File: config.mk
export PLATFORM = ihp-sg13g2
export DESIGN_NAME = ov7670_sccb_sender
export DESIGN_NICKNAME = d
export VERILOG_FILES = /design/src/rtl/ov7670_sccb_sender.sv
export SDC_FILE = /design/constraint.sdc
export NUM_CORES = 1
export LEC_CHECK = 0
export BUFFER_PORTS_ARGS = -buffer_cell sg13g2_buf_2
export CAP_MARGIN = 20
export CORE_MARGIN = 35
export CORE_UTILIZATION = 25
export CTS_CLUSTER_SIZE = 6
export DETAILED_ROUTE_END_ITERATION = 7
export GPL_ROUTABILITY_DRIVEN = 0
export PLACE_DENSITY = 0.45
export SLEW_MARGIN = 40
export SYNTH_ARGS = -nofsm -noshare
export SYNTH_HDL_FRONTEND = slang
export SYNTH_SLANG_ARGS = --single-unit
File: constraint.sdc
create_clock -name clk -period 1.3 [get_ports clk]
set_input_delay 0.065 -clock clk [delete_from_list [all_inputs] [get_ports clk]]
set_output_delay 0.065 -clock clk [all_outputs]
set_load 0.01 [all_outputs]
File: src/rtl/ov7670_sccb_sender.sv
// Write-only SCCB master: streams {register address, value} commands from the
// OV7670 register table onto SIOC/SIOD as 3-phase write transactions.
module ov7670_sccb_sender #(
    parameter int         CLK_DIV    = 250,
    parameter logic [7:0] DEV_ADDR   = 8'h42,
    parameter int         INIT_WAIT  = 16,
    parameter int         GAP_CYCLES = 8
) (
    input  logic        clk,
    input  logic        rst_n,
    input  logic [15:0] command,
    input  logic        finished,
    output logic        advance,
    output logic        sioc,
    output logic        siod,
    output logic        busy,
    output logic        done
);

    localparam int Q_W     = (CLK_DIV > 1) ? $clog2(CLK_DIV) : 1;
    localparam int CNT_MAX = (INIT_WAIT > GAP_CYCLES) ? INIT_WAIT : GAP_CYCLES;
    localparam int CNT_W   = $clog2(CNT_MAX);

    localparam logic [Q_W-1:0]   Q_LAST    = Q_W'(CLK_DIV - 1);
    localparam logic [CNT_W-1:0] WAIT_LAST = CNT_W'(INIT_WAIT - 1);
    localparam logic [CNT_W-1:0] GAP_LAST  = CNT_W'(GAP_CYCLES - 1);

    typedef enum logic [2:0] {
        S_WAIT,
        S_CHECK,
        S_START,
        S_BIT,
        S_STOP,
        S_GAP,
        S_DONE
    } state_t;

    state_t           state, state_n;
    logic [Q_W-1:0]   q_cnt, q_cnt_n;
    logic [1:0]       phase, phase_n;
    logic [4:0]       bit_cnt, bit_cnt_n;
    logic [CNT_W-1:0] cnt, cnt_n;
    logic [26:0]      sreg, sreg_n;
    logic             done_n, sioc_n, siod_n, busy_n, advance_n;
    logic             q_last;

    // NOTE: sequential state uses non-blocking assignments so every flop samples
    // the pre-edge value of every other flop, independent of statement order.
    always_ff @(posedge clk or negedge rst_n) begin
        if (!rst_n) begin
            state   <= S_WAIT;
            q_cnt   <= '0;
            phase   <= '0;
            bit_cnt <= '0;
            cnt     <= '0;
            sreg    <= '0;
            done    <= 1'b0;
            sioc    <= 1'b1;
            siod    <= 1'b1;
            busy    <= 1'b0;
            advance <= 1'b0;
        end else begin
            state   <= state_n;
            q_cnt   <= q_cnt_n;
            phase   <= phase_n;
            bit_cnt <= bit_cnt_n;
            cnt     <= cnt_n;
            sreg    <= sreg_n;
            done    <= done_n;
            sioc    <= sioc_n;
            siod    <= siod_n;
            busy    <= busy_n;
            advance <= advance_n;
        end
    end

    assign q_last = (q_cnt == Q_LAST);

    // NOTE: every variable assigned here gets a default first; a path that
    // leaves one unassigned would infer a latch.
    always_comb begin
        state_n   = state;
        q_cnt_n   = q_cnt;
        phase_n   = phase;
        bit_cnt_n = bit_cnt;
        cnt_n     = cnt;
        sreg_n    = sreg;
        done_n    = done;

        case (state)
            S_WAIT: begin
                if (cnt == WAIT_LAST) begin
                    cnt_n   = '0;
                    state_n = S_CHECK;
                end else begin
                    cnt_n = cnt + 1'b1;
                end
            end
            S_CHECK: begin
                if (finished) begin
                    done_n  = 1'b1;
                    state_n = S_DONE;
                end else begin
                    sreg_n    = {DEV_ADDR, 1'b1, command[15:8], 1'b1, command[7:0], 1'b1};
                    q_cnt_n   = '0;
                    phase_n   = '0;
                    bit_cnt_n = '0;
                    state_n   = S_START;
                end
            end
            S_START: begin
                if (q_last) begin
                    q_cnt_n = '0;
                    if (phase == 2'd1) begin
                        phase_n = '0;
                        state_n = S_BIT;
                    end else begin
                        phase_n = phase + 2'd1;
                    end
                end else begin
                    q_cnt_n = q_cnt + 1'b1;
                end
            end
            S_BIT: begin
                if (q_last) begin
                    q_cnt_n = '0;
                    if (phase == 2'd3) begin
                        phase_n = '0;
                        sreg_n  = {sreg[25:0], 1'b0};
                        if (bit_cnt == 5'd26) begin
                            bit_cnt_n = '0;
                            state_n   = S_STOP;
                        end else begin
                            bit_cnt_n = bit_cnt + 5'd1;
                        end
                    end else begin
                        phase_n = phase + 2'd1;
                    end
                end else begin
                    q_cnt_n = q_cnt + 1'b1;
                end
            end
            S_STOP: begin
                if (q_last) begin
                    q_cnt_n = '0;
                    if (phase == 2'd2) begin
                        phase_n = '0;
                        cnt_n   = '0;
                        state_n = S_GAP;
                    end else begin
                        phase_n = phase + 2'd1;
                    end
                end else begin
                    q_cnt_n = q_cnt + 1'b1;
                end
            end
            S_GAP: begin
                if (cnt == GAP_LAST) begin
                    cnt_n   = '0;
                    state_n = S_CHECK;
                end else begin
                    cnt_n = cnt + 1'b1;
                end
            end
            S_DONE: ;
            default: state_n = S_WAIT;
        endcase
    end

    // Pin values are decoded from the next state and registered, so the pins
    // line up cycle-for-cycle with the state register and never see inputs.
    always_comb begin
        sioc_n    = 1'b1;
        siod_n    = 1'b1;
        busy_n    = 1'b0;
        advance_n = (state == S_STOP) && (state_n == S_GAP);

        case (state_n)
            S_START: begin
                busy_n = 1'b1;
                sioc_n = (phase_n == 2'd0);
                siod_n = 1'b0;
            end
            S_BIT: begin
                busy_n = 1'b1;
                sioc_n = phase_n[1];
                siod_n = sreg_n[26];
            end
            S_STOP: begin
                busy_n = 1'b1;
                sioc_n = (phase_n != 2'd0);
                siod_n = (phase_n == 2'd2);
            end
            default: ;
        endcase
    end

endmodule
File: ihp-sg13g2_excerpts/config.mk
# From ihp-sg13g2/config.mk (excerpt)
# The design's config.mk overrides what is set with ?=.
export DONT_USE_CELLS += \
sg13g2_lgcp_1 \
sg13g2_sighold \
sg13g2_slgcp_1 \
sg13g2_dfrbp_2
export MIN_ROUTING_LAYER    ?= Metal2
export MAX_ROUTING_LAYER    ?= Metal5
File: ihp-sg13g2_excerpts/tech.lef
# From ihp-sg13g2/lef/sg13g2_tech.lef (excerpt)
LAYER Metal1
  TYPE ROUTING ;
  DIRECTION HORIZONTAL ;
  PITCH 0.42 ;
  WIDTH 0.16 ;
END Metal1
LAYER Metal2
  TYPE ROUTING ;
  DIRECTION VERTICAL ;
  PITCH 0.48 ;
  WIDTH 0.20 ;
END Metal2
LAYER Metal3
  TYPE ROUTING ;
  DIRECTION HORIZONTAL ;
  PITCH 0.42 ;
  WIDTH 0.20 ;
END Metal3
LAYER Metal4
  TYPE ROUTING ;
  DIRECTION VERTICAL ;
  PITCH 0.48 ;
  WIDTH 0.20 ;
END Metal4
LAYER Metal5
  TYPE ROUTING ;
  DIRECTION HORIZONTAL ;
  PITCH 0.42 ;
  WIDTH 0.20 ;
END Metal5
# From ihp-sg13g2/lef/sg13g2_stdcell.lef (excerpt)
SITE CoreSite
  CLASS CORE ;
  SIZE 0.48 BY 3.78 ;
END CoreSite
File: ihp-sg13g2_excerpts/setRC.tcl
# From ihp-sg13g2/setRC.tcl (excerpt)
# Resistance in kohm and capacitance in pF, per um of wire. Final timing uses extracted values instead.
set_layer_rc -layer Metal2 -resistance 2.53519E-03 -capacitance 1.69121E-04
set_layer_rc -layer Metal3 -resistance 1.54329E-03 -capacitance 1.82832E-04
set_layer_rc -layer Metal4 -resistance 6.31424E-04 -capacitance 1.66454E-04
set_layer_rc -layer Metal5 -resistance 6.84051E-04 -capacitance 8.57431E-05
set_wire_rc -signal -resistance 2.07259E-03 -capacitance 1.73072E-04
set_wire_rc -clock -resistance 2.48603E-03 -capacitance 1.44812E-04
File: ihp-sg13g2_excerpts/cells.lib
/* Excerpt of the cell library that the flow read, with its values unchanged. Cells: for some kinds
   of gate, the type with the most total area after synthesis of the first run. It also covers part
   of the worst setup path after synthesis of the first run. Some of that path's arcs have their
   delay table, with only the index points near the path's slews and loads. Where several tables fit
   an arc's edges, the slowest sets its delay; tables that set no delay on this path are left out.
   Everything else is left out. */
/* ihp-sg13g2/lib/sg13g2_stdcell_typ_1p20V_25C.lib */
library (sg13g2_stdcell_typ_1p20V_25C) {
  delay_model : table_lookup;
  capacitive_load_unit (1,pf);
  leakage_power_unit : "1pW";
  time_unit : "1ns";
  voltage_unit : "1V";
  nom_temperature : 25;
  nom_voltage : 1.2;
  operating_conditions (sg13g2_stdcell_typ_1p20V_25C) {
    process : 1;
    temperature : 25;
    voltage : 1.2;
  }
  lu_table_template (TIMING_DELAY_7x7ds1) {
    variable_1 : input_net_transition;
    variable_2 : total_output_net_capacitance;
  }
  cell (sg13g2_a21o_1) {
    area : 12.7008;
    pin (X) {
      direction : "output";
      function : "((A1*A2)+B1)";
      max_capacitance : 0.3;
      timing () {
        related_pin : "B1";
        timing_sense : positive_unate;
        timing_type : combinational;
        when : "(A1 * !A2)";
        cell_fall (TIMING_DELAY_7x7ds1) {
          index_1 ("0.0186, 0.0966");
          index_2 ("0.001, 0.0234, 0.039");
          values ( \
            "0.0901402, 0.154753, 0.190701", \
            "0.12255, 0.187535, 0.223801" \
          );
        }
      }
    }
    pin (A1) {
      direction : "input";
      capacitance : 0.00271758;
    }
    pin (A2) {
      direction : "input";
      capacitance : 0.00280734;
    }
    pin (B1) {
      direction : "input";
      capacitance : 0.00263163;
    }
  }
  cell (sg13g2_a22oi_1) {
    area : 10.8486;
    cell_leakage_power : 138.865;
    pin (Y) {
      direction : "output";
      function : "!((A1*A2)+(B1*B2))";
      max_capacitance : 0.3;
    }
    pin (A1) {
      direction : "input";
      capacitance : 0.00310361;
    }
    pin (A2) {
      direction : "input";
      capacitance : 0.00309569;
    }
    pin (B1) {
      direction : "input";
      capacitance : 0.00303787;
    }
    pin (B2) {
      direction : "input";
      capacitance : 0.00301539;
    }
  }
  cell (sg13g2_dfrbpq_1) {
    area : 48.9888;
    cell_leakage_power : 510.516;
    pin (Q) {
      direction : "output";
      function : "IQ";
      max_capacitance : 0.3;
      timing () {
        related_pin : "CLK";
        timing_sense : non_unate;
        timing_type : rising_edge;
        cell_rise (TIMING_DELAY_7x7ds1) {
          index_1 ("0.0186, 0.0966");
          index_2 ("0.001, 0.0234, 0.039");
          values ( \
            "0.156312, 0.221556, 0.264872", \
            "0.193883, 0.259702, 0.303134" \
          );
        }
      }
    }
    pin (CLK) {
      direction : "input";
      capacitance : 0.00276968;
    }
    pin (D) {
      direction : "input";
      capacitance : 0.00141962;
    }
    pin (RESET_B) {
      direction : "input";
      capacitance : 0.00508666;
    }
    ff (IQ,IQN) {
      clear : "RESET_B'";
      clocked_on : "CLK";
      next_state : "D";
    }
  }
  cell (sg13g2_nand2_1) {
    area : 7.2576;
    cell_leakage_power : 81.2456;
    pin (Y) {
      direction : "output";
      function : "!(A*B)";
      max_capacitance : 0.3;
    }
    pin (A) {
      direction : "input";
      capacitance : 0.00288593;
    }
    pin (B) {
      direction : "input";
      capacitance : 0.00297812;
    }
  }
  cell (sg13g2_nand4_1) {
    area : 10.8864;
    pin (Y) {
      direction : "output";
      function : "!(A*B*C*D)";
      max_capacitance : 0.3;
      timing () {
        related_pin : "D";
        timing_sense : negative_unate;
        timing_type : combinational;
        cell_fall (TIMING_DELAY_7x7ds1) {
          index_1 ("0.0186, 0.0966");
          index_2 ("0.001, 0.0234");
          values ( \
            "0.0829563, 0.26089", \
            "0.108794, 0.289985" \
          );
        }
      }
    }
    pin (A) {
      direction : "input";
      capacitance : 0.00287103;
    }
    pin (B) {
      direction : "input";
      capacitance : 0.00301034;
    }
    pin (C) {
      direction : "input";
      capacitance : 0.00302907;
    }
    pin (D) {
      direction : "input";
      capacitance : 0.00299934;
    }
  }
  cell (sg13g2_nor2_1) {
    area : 7.2576;
    cell_leakage_power : 82.9235;
    pin (Y) {
      direction : "output";
      function : "!(A+B)";
      max_capacitance : 0.3;
    }
    pin (A) {
      direction : "input";
      capacitance : 0.00304068;
    }
    pin (B) {
      direction : "input";
      capacitance : 0.00291906;
    }
  }
  cell (sg13g2_o21ai_1) {
    area : 9.072;
    cell_leakage_power : 126.64;
    pin (Y) {
      direction : "output";
      function : "!((A1+A2)*B1)";
      max_capacitance : 0.3;
      timing () {
        related_pin : "A1";
        timing_sense : negative_unate;
        timing_type : combinational;
        cell_rise (TIMING_DELAY_7x7ds1) {
          index_1 ("0.0966, 0.174");
          index_2 ("0.001, 0.0234");
          values ( \
            "0.0953483, 0.256032", \
            "0.113884, 0.283765" \
          );
        }
      }
    }
    pin (A1) {
      direction : "input";
      capacitance : 0.00337155;
    }
    pin (A2) {
      direction : "input";
      capacitance : 0.0033406;
    }
    pin (B1) {
      direction : "input";
      capacitance : 0.00320963;
    }
  }
  cell (sg13g2_or3_1) {
    area : 12.7008;
    pin (X) {
      direction : "output";
      function : "(A+B+C)";
      max_capacitance : 0.3;
      timing () {
        related_pin : "C";
        timing_sense : positive_unate;
        timing_type : combinational;
        cell_fall (TIMING_DELAY_7x7ds1) {
          index_1 ("0.0966, 0.174, 0.3294");
          index_2 ("0.001, 0.0234, 0.039");
          values ( \
            "0.141305, 0.216676, 0.254781", \
            "0.164365, 0.241043, 0.27962", \
            "0.199386, 0.278259, 0.316905" \
          );
        }
      }
    }
    pin (A) {
      direction : "input";
      capacitance : 0.00259423;
    }
    pin (B) {
      direction : "input";
      capacitance : 0.00252763;
    }
    pin (C) {
      direction : "input";
      capacitance : 0.00240308;
    }
  }
}
Word-level counts from Yosys, hierarchy flattened
Cells that the tools add are included.

Input bits: 19. Flip-flop bits (word level): 54. Word-level logic and storage cells: 91.

Eq/ne operators: 23. Reductions and logical operators: 13. Multiplexer cells: 39. $add $sub $neg: 4.

Operators with widths (count): two-way mux 27 bit (3); case mux 27 bit (2 select lines) (1); two-way mux 3 bit (10); case mux 3 bit (7 select lines) (1); two-way mux 5 bit (4); two-way mux 4 bit (4); two-way mux 8 bit (2); case mux 8 bit (2 select lines) (1); equality test 3 bit, second input constant (5); two-way mux 2 bit (7); equality test 3 x 2 -> 1 bit, second input constant (4); case mux 4 bit (3 select lines) (1); inequality test 2 bit, second input constant (5); case mux 5 bit (2 select lines) (1); adder 8 x 1 -> 8 bit, second input constant (1); equality test 8 bit, second input constant (1); case mux 2 bit (4 select lines) (1); equality test 2 bit, second input constant (3); case mux 1 bit (3 select lines) (2); nonzero test 2 bit (3); OR reduction 3 bit (2); adder 5 x 1 -> 5 bit, second input constant (1); equality test 5 bit, second input constant (1); adder 4 x 1 -> 4 bit, second input constant (1); other kinds (13) (14).

Logic depth before layout (Yosys ltp)
Gate-level depths: netlist of the first run.

Depth in word-level cells: 8. Depth in mapped cells: 9. Gate-level depth less buffers: 7.

Worst setup path after synthesis of the first run
Ideal clock, no wire load.

Path type: flip-flop to flip-flop. Start point: register q_cnt[4]. End point: register siod. Clock period less this slack: 1.349 ns. Slack: -0.049 ns. Arrival time: 1.222 ns. Stages on the path, launching flop included: 8. Data required time: 1.173 ns. Buffers on the path: 0. Setup time: 0.127 ns. Cells stage by stage: dfrbpq_1 -> and4_1 -> nand4_1 -> o21ai_1 -> nand4_1 -> or3_1 -> a21o_1 -> o21ai_1.

Cells in the longest elaborated chain, start to end: 5. Elaborated cells on any way between the ends: 16. Classes of those cells: 5 x eq/ne; 11 x mux.

Ends and longest elaborated chain: start: declaration (line 39) `logic [Q_W-1:0] q_cnt, q_cnt_n;`; start signal: assignment (line 64) `q_cnt <= q_cnt_n;`; equality test 8 bit * (line 77) `assign q_last = (q_cnt == Q_LAST);`; two-way mux 3 bit, on equally long branches (line 144, 112, 125); case mux 3 bit (7 select lines) * (line 90) `case (state)`; named net state_n[0] (line 38) `state_t state, state_n;`; equality test 3 bit or equality test 3 x 2 -> 1 bit (tied branches) (line 178) `case (state_n)`; case mux 1 bit (3 select lines) * (line 178); end signal: assignment (line 71) `siod <= siod_n;`; end: declaration (line 15) `output logic siod,`.

The timed path passes the listed nets; every way through them passes the cells marked *. The select of a mux whose other input is x is not followed. A chain may end at the register's enable or synchronous reset.

Worst setup path after layout of the first run
Start point: register q_cnt[5]. End point: register siod.

The elaborated chain is that of the path after synthesis.

The excerpt's cells in the synthesized netlist of the first run
Cells by type: dfrbpq_1 (count 54, area of all instances 2645.4 um^2); nand2_1 (count 57, area of all instances 413.7 um^2); o21ai_1 (count 31, area of all instances 281.2 um^2); a22oi_1 (count 20, area of all instances 217.0 um^2); nor2_1 (count 22, area of all instances 159.7 um^2); nand4_1 (count 8, area of all instances 87.1 um^2); a21o_1 (count 6, area of all instances 76.2 um^2); or3_1 (count 3, area of all instances 38.1 um^2); types not in the excerpt (24) (count 100, area of all instances 983.4 um^2); total (count 301, area of all instances 4901.8 um^2).

Slew, load and delay along the worst setup path after synthesis of the first run
Ideal clock, no wire load.

Path type: flip-flop to flip-flop. Clock arrival at the launching flip-flop: 0.0000 ns.

Arcs: dfrbpq_1 (pins CLK -> Q, transitions rise -> rise, input slew 0.0000 ns, load 0.0204 pF, arc delay 0.2039 ns, arrival at the output 0.2039 ns); and4_1 (pins B -> X, transitions rise -> rise, input slew 0.0918 ns, load 0.0114 pF, arc delay 0.1939 ns, arrival at the output 0.3977 ns); nand4_1 (pins D -> Y, transitions rise -> fall, input slew 0.0711 ns, load 0.0116 pF, arc delay 0.1859 ns, arrival at the output 0.5836 ns); o21ai_1 (pins A1 -> Y, transitions fall -> rise, input slew 0.1674 ns, load 0.0062 pF, arc delay 0.1517 ns, arrival at the output 0.7353 ns); nand4_1 (pins B -> Y, transitions rise -> fall, input slew 0.1179 ns, load 0.0087 pF, arc delay 0.1669 ns, arrival at the output 0.9022 ns); or3_1 (pins C -> X, transitions fall -> fall, input slew 0.1397 ns, load 0.0083 pF, arc delay 0.1790 ns, arrival at the output 1.0813 ns); a21o_1 (pins B1 -> X, transitions fall -> fall, input slew 0.0518 ns, load 0.0031 pF, arc delay 0.1101 ns, arrival at the output 1.1914 ns); o21ai_1 (pins B1 -> Y, transitions fall -> rise, input slew 0.0283 ns, load 0.0014 pF, arc delay 0.0306 ns, arrival at the output 1.2220 ns).

Arrival time: 1.2220 ns. Data required time: 1.1733 ns. Slack: -0.0487 ns.

==> results of run 1 <==
-- layout make-up --
class                      instances  area (um^2)  share of cell area [%]
inverter                          18         99.8                    1.59
multi-input combinational        217         2120                    33.8
clock inverter                     2         10.9                   0.173
timing repair buffer             119         1140                    18.2
sequential                        54         2660                    42.3
clock buffer                      14          249                    3.96
-- worst max-delay path by stage --
stage               startpoint         end  slack, ps  cells past startpoint
floorplan             q_cnt[6]        siod         -6                      7
global placement      q_cnt[1]  bit_cnt[4]        -10                      8
detailed placement    q_cnt[7]        siod        -30                      8
CTS                   q_cnt[7]        siod        -30                      8
global route          q_cnt[5]        siod       -110                      8
finish                q_cnt[5]        siod        -40                      8
-- metal layers --
layer   global-route usage, %  part of all wire [%]  routed length [um]
Metal2                   7.20                    55                5240
Metal3                   4.73                    44                4140
Metal4                      0                  0.78                  74
Metal5                      0                     0                   0
-- layout by cell type, fill, tap and decap left out, types with 3 or more instances in the layout --
master    synthesis  routed
a21o_1            6       6
a21oi_1           6       5
a22oi_1          20      20
and2_1            5       5
buf_1             7      73
buf_2             4      38
buf_4             1       5
buf_8             0      15
dfrbpq_1         54      48
dfrbpq_2          0       6
inv_1            18      19
mux2_1            3       3
nand2_1          57      52
nand2_2           1       6
nand2b_1          9       9
nand3_1           8       8
nand3b_1          3       3
nand4_1           8       8
nor2_1           22      18
nor2_2            0       4
nor2b_1           8       6
nor2b_2           1       3
nor3_1            4       3
o21ai_1          31      31
or3_1             3       3
xnor2_1           3       3
xor2_1            5       5
-- sequential cells by signal, summed over array words and instances (netlist names) --
register / flops
advance: 1
bit_cnt: 5
busy: 1
cnt: 4
done: 1
phase: 2
q_cnt: 8
sioc: 1
siod: 1
sreg: 27
state: 3
-- power by group --
group	total (mW)	switching, mW	internal, mW
Clock	0.967	0.409	0.558
Combinational	0.0496	0.0291	0.0204
Sequential	2.15	0	2.15
Total	3.17	0.438	2.73
-- worst max-delay path: cells and delay by family (launching register included) --
kind	cells	cell delay, ps
AO/OA/AOI/OAI	3	300
AND/OR/NAND/NOR	4	620
buffers and inverters	1	110
flip-flops	1	190
-- stage by stage --
step	total power, mW	instances	worst slack (ps)
floorplan	2.18	301	-6.35
global placement	2.22	396	-12.9
detailed placement	2.22	396	-30.4
CTS	3.21	416	-29.3
global route	3.27	424	-115
finish	3.17	424	-38.4
-- kinds of logic after synthesis --
family,Yosys count
xor gates and xnor gates,8
AOI/OAI and AO/OA,65
and+or+nand+nor,141
DFF,54
muxes,3
buffers and inverters,30
-- timing repair --
item | CTS | global route
resized for setup | 6 | 28
hold buffers | 0 | 0
endpoints found under the setup margin | 18 | 37
cloned | 0 | 0
pin swaps | 3 | 19
setup buffers | 4 | 8
hold endpoints to repair | 0 | 0
==> results.md, run 1 <==
- CTS Sinks: 54
- Violated checks: setup timing
- Maxcap violations: 0
- WL/cell: roughly 22 um
- Slew Limit Fails: 0
- Layout fillers: between 1000 and 1500
- Yosys warnings: 1
- Netlist Area Pre-Place: ~5000 um^2
- Pin count of the biggest net entering global routing: 9
- First-pass GRT wire length: around 15000 um
- Die X: 210 um
- Clock-pin slew on the worst setup and hold paths: around 30 ps
- Inserted Clock Buffers: 9
- Post-synthesis compound-gate area fraction: between 10% and 20%
- RSZ-0062 raised after global routing: true
- ANT cells: 0
- Critical path class: reg -> reg
- Critical Path AT: 1390 ps
- Detail Route Antenna Nets: 0
- Post-synth top cells: 57 x nand2_1, 54 x dfrbpq_1, 31 x o21ai_1
- Worst Path Max Fanout: 3
- Layout area overhead: 28.1%
- R2r worst-path depth: 8
- Htree depth: 3
- Clock Latency Late Sink: between 150 and 200 ps
- Post-synthesis area per instance: 16.3 um^2
- Worst slew pin tran: 243 ps
- NumNets Final: around 440
- DRC viols: 0
- Initial core utilization: roughly a quarter
- Dominant cells by area after synthesis: dfrbpq_1 54%, nand2_1 8.4%, o21ai_1 5.7%, a22oi_1 4.4%, nor2_1 3.3%
- Post-synthesis simple-gate area fraction: around 25%
- Ys flop type: dfrbpq_1
- P_leak: 825 nW
- Worst VDD drop: about 6.9 mV
- Outcome: finished with violations
- R2r setup slk: -40 ps
- DRT Pass-1 Iters: 4
- Fraction of layout cells with a size suffix above 1: around a fifth
- Max-fanout violation count: 0
- Taps Inserted: 0
- Mux contribution to synthesized area: under 10%
- CP required: between 1000 and 1500 ps
- Final setup viols: 2
- Die Ht: 210 um
- FF+latch count, synth: 54
- RR Startpoint: q_cnt[5]
- Pwr Density: between 500 and 600 nW/um^2
- Grt total ovfl: 0
- Slew margin rel.: 90.3%
- Setup TNS: -49.9 ps
- Post-Synthesis Net Count: 320
- CP peak stage delay: around 190 ps
- Overall Global Routing Usage: under 10%
- Mapped Cells: roughly 300
- Die area: between 40000 and 50000 um^2
- DRT iter0 DRCs: 132
- Crit-path cells: and4_1 > nand4_1 > buf_2 > o21ai_1 > nand4_1 > or3_1 > a21o_1 > o21ai_1
- Xor/xnor share of the synthesized area: under 10%
- Post-layout min period: roughly 1300 ps
- Fin util: about a third
- CTS tree: built
- R2R Path End: siod
- Top-count cell post-synth: nand2_1
- Vias: between 2000 and 2500
- Final setup margin: -38.4 ps
- Min Hold Slack: between 60 and 70 ps
- # rows: 36
- Yosys top cell by area: dfrbpq_1
- I/O Pins: 24
- Post-DP HPWL: 7400 um
- Top-area cell type share of the netlist area: roughly 54%
- Final hold vios: 0
- Placeable Area: 19000 um^2
- Number of global-route vias before repair: approximately 2500
- Hold Path Class: in -> async
- Setup Skew: 4.23 ps
- DRT Wirelength: 9450 um
- Fmax: around 750 MHz
- Vias per cell: about 5.7
- Placed instance area: 5740 um^2
- Initial antenna violation count: 0
- Slowest CP cell: dfrbpq_2
- I/O Buffers: 23
- CTS root buf: buf_8
- Final Instance Area: around 6300 um^2
- Startpoint Class: flop
- Crit end category: flop
- Post-synthesis sequential area ratio: about 54%
- Yosys cell types: 32
- Crit share post-route: 103%
- Main combinational cell family by area after synthesis: simple AND/OR/NAND/NOR gates
- Max Buffers Root-to-Sink: 2
Power figures use the tool's default switching activity.
==> run 2, diff against run 1 <==
Settings changed: MAX_ROUTING_LAYER set to Metal4.
==> run 2 against run 1 <==
The flow now finishes without violations. Sequential share of layout area increased by 0.48 points. Power about the same. Core utilization decreased by 0.37 points. Critical endpoint unchanged. Highest routed layer unchanged.
==> results.md, run 2 (synthesis results as in run 1) <==
- Outcome: finished clean
- Maxcap violations: 0 (unchanged)
- # rows: 36 (unchanged)
- ANT cells: 0 (unchanged)
- WL/cell: 22.3 um (+0.12%)
- Overall Global Routing Usage: 4.03% (+1.1 points)
- Vias: 2434 (+0.45%)
- Top flop regs: sreg x27, q_cnt x8, bit_cnt x5
- Pin count of the biggest net entering global routing: 9 (unchanged)
- Number of global-route vias before repair: 2557 (+0.75%)
- Startpoint Class: flop
- Fmax: 787 MHz (+5.3%)
- Die area: 44100 um^2 (unchanged)
- Layout area overhead: 26.6%
- Metal3 wire len: 4140 um (about the same)
- Taps Inserted: 0 (unchanged)
- DRT Wirelength: 9420 um (-0.35%)
- Fraction of layout cells with a size suffix above 1: 19.7% (-0.38 points)
- I/O Buffers: 23 (unchanged)
- Final setup viols: 0 (-2)
- CTS Sinks: 54 (unchanged)
- Detail Route Antenna Nets: 0 (unchanged)
- R2r setup slk: 30 ps (+70 ps)
- DRC viols: 0 (unchanged)
- Die Ht: 210 um (unchanged)
- Htree depth: 3 (unchanged)
- Setup Skew: 3.37 ps (-0.856 ps)
- Crit end category: flop
- Final hold vios: 0 (unchanged)
- Worst Path Max Fanout: 7 (+4)
- Final Instance Area: 6210 um^2 (-1.1%)
- CTS root buf: buf_8
- Crit share post-route: 97.8% (-5.2 points)
- Wl on Metal2: 5200 um (-0.73%)
- Fin util: 32.7% (-0.37 points)
- Pwr Density: 511 nW/um^2 (+1.2%)
- Post-DP HPWL: 7400 um (unchanged)
- Initial core utilization: 25.8% (unchanged)
- Vias per cell: 5.77 (+0.93%)
- R2r worst-path depth: 9 (+1)
- Initial antenna violation count: 0 (unchanged)
- Metal4 wire len: 79 um (+6.8%)
- Critical Path AT: 1320 ps (-70 ps)
- CTS tree: built
- Inserted Clock Buffers: 9 (unchanged)
- Number of hold buffers added after cts: 0 (unchanged)
- Die X: 210 um (unchanged)
- NumNets Final: 436 (-0.46%)
- Hold Path Class: in -> async
- Clock-pin slew on the worst setup and hold paths: 30 ps (about the same)
- Critical path class: reg -> reg
- P_leak: 828 nW (+0.37%)
- Grt total ovfl: 0 (unchanged)
- Max Buffers Root-to-Sink: 2 (unchanged)
- Clock Latency Late Sink: 180 ps (about the same)
- DRT Pass-1 Iters: 4 (unchanged)
- Placeable Area: 19000 um^2 (unchanged)
- Placed instance area: 5740 um^2 (unchanged)
- Layout fillers: 1281 (+0.16%)
- Worst VDD drop: 6.73 mV (-3.0%)
- First-pass GRT wire length: 15200 um (about the same)
- DRT iter0 DRCs: 121 (-8.3%)
- Highest routed layer: Metal4
- RSZ-0062 raised after global routing: true
- Max reg flops: 27 (unchanged)
- Max-fanout violation count: 0 (unchanged)
- Worst slew pin tran: 237 ps (-5.77 ps)
- Post-layout min period: 1270 ps (-67.6 ps)
- Slew Limit Fails: 0 (unchanged)
- Most flops, register: sreg
- CP required: 1350 ps (about the same)
- Cell Count Post-Placement: 396 (unchanged)
- I/O Pins: 24 (unchanged)
- Most used cells in the layout excluding fill and tap cells: 70 x buf_1, 52 x nand2_1, 48 x dfrbpq_1
- Slew margin rel.: 90.5% (+0.23 points)
- Non-Filler Instances: 422 (-0.47%)
- Total power: 3.17 mW (about the same)
- Leading cell type in the layout, fill and taps excluded: buf_1
-- run 2: worst max-delay path, stage by stage (launching register included) --
cell and delay, ps:
dfrbpq_2 180, and4_1 160, nand4_1 80, buf_2 110, nor4_2 80, buf_2 130
buf_8 100, o21ai_1 90, mux2_1 130, o21ai_1 80
-- run 2: path summary, 6_finish.rpt --
path,from,to
worst min-delay path,rst_n,sreg[13]
worst min register to register,done,done
worst max register to register,q_cnt[7],siod
max in group asynchronous,rst_n,cnt[2]
worst max-delay path,q_cnt[7],siod
min in group clk,command[6],sreg[7]
-- run 2: area by class of cell --
cell class / instances / area, um^2 / share of cell area [%]
clock buffers: 14 / 249 / 4.00
inverters: 18 / 98.0 / 1.58
multi-input cells: 217 / 2110 / 33.9
flip-flops and latches: 54 / 2660 / 42.8
repair buffers: 117 / 1090 / 17.5
clock inverters: 2 / 10.9 / 0.175
-- run 2: report_power, final --
part	internal, mW	switching [mW]	total [mW]
registers	2.15	0	2.15
clock network	0.558	0.411	0.970
logic	0.0204	0.0291	0.0495
-- run 2: timing repair --
action                                  CTS  global route
resized for setup                         6            25
hold endpoints to repair                  0             0
setup buffers                             4             6
pin swaps                                 3            14
endpoints found under the setup margin   18            37
-- run 2: routing by layer --
layer / up-vias / track usage, %
Metal3: 14 / 4.71
Metal2: 1098 / 7.21
Metal4: 0 / 0
Metal1: 1322 / -
Metal5: - / -
-- run 2: through the flow --
| stage | hold slack (ps) | setup TNS, ps | setup slack, ps |
|---|---|---|---|
| 4_1_cts | 54.9 | -31.2 | -29.3 |
| 6_report | 70.0 | 0 | 29.2 |
| 3_5_place_dp | 247 | -59.1 | -30.4 |
| 3_3_place_gp | 249 | -39.3 | -12.9 |
| 5_1_grt | 43.8 | -241 | -78.5 |
| 2_1_floorplan | 162 | -6.35 | -6.35 |
==> run 3, diff against run 2 <==
Settings changed: CORE_UTILIZATION 25 to 40, CTS_BUF_LIST set to sg13g2_buf_4, PLACE_DENSITY 0.45 to 0.64.
==> run 3 against run 2 <==
The run now ends with setup timing unresolved. Highest routed layer unchanged. Largest power group unchanged. Sequential share of layout area increased by 0.32 points. Flip-flop and latch count unchanged. Critical endpoint is now sreg[21]. Sequential power barely moved.
==> results.md, run 3 (synthesis results as in run 1) <==
- Outcome: finished with violations
- Violated checks: setup timing
- WL/cell: 22.3 um (-0.11%)
- Worst Path Max Fanout: 7 (unchanged)
- DRT iter0 DRCs: 122 (+0.83%)
- Clock share of power: 22.8% (-7.8 points)
- CTS root buf: buf_4
- Net switching power: 408 uW (-7.3%)
- Cell Count Post-Placement: 383 (-3.3%)
- Slew Limit Fails: 0 (unchanged)
- Max reg flops: 27 (unchanged)
- Seq pwr share: 75.1% (+7.2 points)
- P_leak: 381 nW (-54%)
- ANT cells: 0 (unchanged)
- Overall Global Routing Usage: 5.08% (+1.0 points)
- Most used cells in the layout excluding fill and tap cells: 56 x buf_1, 50 x nand2_1, 50 x dfrbpq_1
- Hold Path Class: in -> reg
- Worst VDD drop: 6.61 mV (-1.8%)
- Die X: 181 um (-14%)
- Fraction of layout cells with a size suffix above 1: 17.6% (-2.1 points)
- Vias: 2402 (-1.3%)
- CTS tree: built
- Layout fillers: 666 (-48%)
- Metal3 wire len: 3710 um (-10%)
- Leading cell type in the layout, fill and taps excluded: buf_1
- Max-fanout violation count: 0 (unchanged)
- Slowest CP cell: dfrbpq_2
- Startpoint Class: flop
- Final setup viols: 8 (+8)
- Fmax: 747 MHz (-5.1%)
- Die Ht: 181 um (-14%)
- CTS Sinks: 54 (unchanged)
- Critical Path AT: 1470 ps (+150 ps)
- Die area: 32700 um^2 (-26%)
- I/O Pins: 24 (unchanged)
- Wl on Metal2: 5290 um (+1.8%)
- NumNets Final: 424 (-2.8%)
- Non-Filler Instances: 410 (-2.8%)
- Crit path top cell by count: buf_8
- Final Instance Area: 6150 um^2 (-0.88%)
- Pwr Density: 463 nW/um^2 (-9.4%)
- Placeable Area: 11700 um^2 (-39%)
- Placed instance area: 5600 um^2 (-2.4%)
- Crit share post-route: 103% (+5.2 points)
- Crit-path cells: and4_1 > nand4_1 > buf_2 > nor4_2 > buf_4 > buf_8 > buf_16 > buf_8 > nor3_2 > a21o_1
- Gate power share: 2.0% (+0.4 points)
- Pin count of the biggest net entering global routing: 9 (unchanged)
- CP peak stage delay: 190 ps (about the same)
- Post-layout min period: 1340 ps (+68.0 ps)
- RSZ-0062 raised after global routing: true
- Crit end category: flop
- # rows: 28 (-22%)
- DRT Pass-1 Iters: 4 (unchanged)
- Most flops, register: sreg
- Max Buffers Root-to-Sink: 2 (unchanged)
- Hold_sp: command[3]
- Vias per cell: 5.86 (+1.6%)
- Final hold vios: 0 (unchanged)
- Metal4 wire len: 141 um (+78%)
- Post-DP HPWL: 6890 um (-6.9%)
- Detail Route Antenna Nets: 0 (unchanged)
- Setup Skew: 9.77 ps (+6.40 ps)
- DRT Wirelength: 9140 um (-3.0%)
- Initial core utilization: 42.0% (+16 points)
- Top Family by Delay on Critical Path: buffers and inverters
- Initial antenna violation count: 0 (unchanged)
- Top flop regs: sreg x27, q_cnt x8, bit_cnt x5
- Slew margin rel.: 90.6% (about the same)
- Final setup margin: -38.8 ps (-68.0 ps)
- Clock-pin slew on the worst setup and hold paths: 60 ps (+30 ps)
- Pint: 2.44 mW (-11%)
- Maxcap violations: 0 (unchanged)
- Inserted Clock Buffers: 9 (unchanged)
- Critical path class: reg -> reg
- CP bufs+invs: 5 (+2)
- DRC viols: 0 (unchanged)
- Net Sw Frac: 14.3% (+0.44 points)
- Taps Inserted: 0 (unchanged)
- Worst Setup SP: q_cnt[6]
- Layout area overhead: 25.5%
- Grt total ovfl: 0 (unchanged)
- Htree depth: 3 (unchanged)
- Number of global-route vias before repair: 2441 (-4.5%)
- I/O Buffers: 23 (unchanged)
- Clock Latency Late Sink: 240 ps (+60 ps)
- RR Startpoint: q_cnt[6]
- First-pass GRT wire length: 14400 um (-4.9%)
- CP required: 1430 ps (+80 ps)
- Worst slew pin tran: 235 ps (-2.06 ps)
-- run 3: timing repair --
| action | 4_1_cts | 5_1_grt |
|---|---|---|
| resized for setup | 13 | 21 |
| endpoints found under the hold margin | 0 | 5 |
| hold buffers | 0 | 5 |
| setup endpoints to repair | 18 | 34 |
| setup buffers | 4 | 2 |
| pin swaps | 5 | 4 |
-- run 3: area by class of cell --
class                           instances  area (um^2)  area share [%]
Timing Repair Buffer                  105         1130            18.4
Clock inverter                          7         38.1           0.619
Sequential cell                        54         2650            43.1
Multi-Input combinational cell        217         2100            34.2
Inverter                               18         98.0            1.59
Clock buffer                            9          131            2.12
-- run 3: tightest hold or removal path: stages --
cell and delay [ps]:
buf_2 50, a22oi_1 50, nand2_1 30
-- run 3: worst paths after layout --
path                       endpoint  slack, ps  cells past startpoint
max in group asynchronous   sreg[7]        830                      3
setup reg to reg           sreg[21]        -40                     10
min in group asynchronous  sreg[26]         70                      1
hold reg to reg                done        290                      1
setup / recovery           sreg[21]        -40                     10
hold / removal              sreg[4]         20                      3
-- run 3: per-stage QoR --
step | power, mW | util (%) | hold WS (ps) | worst slack [ps] | setup TNS [ps]
6_report | 2.85 | 52.7 | 15.0 | -38.8 | -100
5_1_grt | 2.93 | 52.7 | 2.17 | -139 | -2620
4_1_cts | 2.86 | 50.2 | 4.10 | -39.7 | -67.0
3_5_place_dp | 2.22 | 47.9 | 254 | -27.0 | -113
3_3_place_gp | 2.22 | 47.9 | 251 | 4.28 | 0
2_1_floorplan | 2.18 | - | 162 | -6.35 | -6.35
-- run 3: per-layer routing --
| metal | GRT usage (%) | share of wire, % |
|---|---|---|
| Metal2 | 9.55 | 58 |
| Metal3 | 5.55 | 41 |
| Metal4 | 0 | 1.5 |
| Metal5 | - | 0 |
-- run 3: power by group through the flow --
stage | clock (mW) | sequential [mW] | combinational (mW)
2_1_floorplan | 0 | 2.17 | 0.00134
5_1_grt | 0.735 | 2.14 | 0.0625
6_report | 0.651 | 2.14 | 0.0576
3_5_place_dp | 0 | 2.17 | 0.0492
4_1_cts | 0.668 | 2.14 | 0.0495
3_3_place_gp | 0 | 2.17 | 0.0484
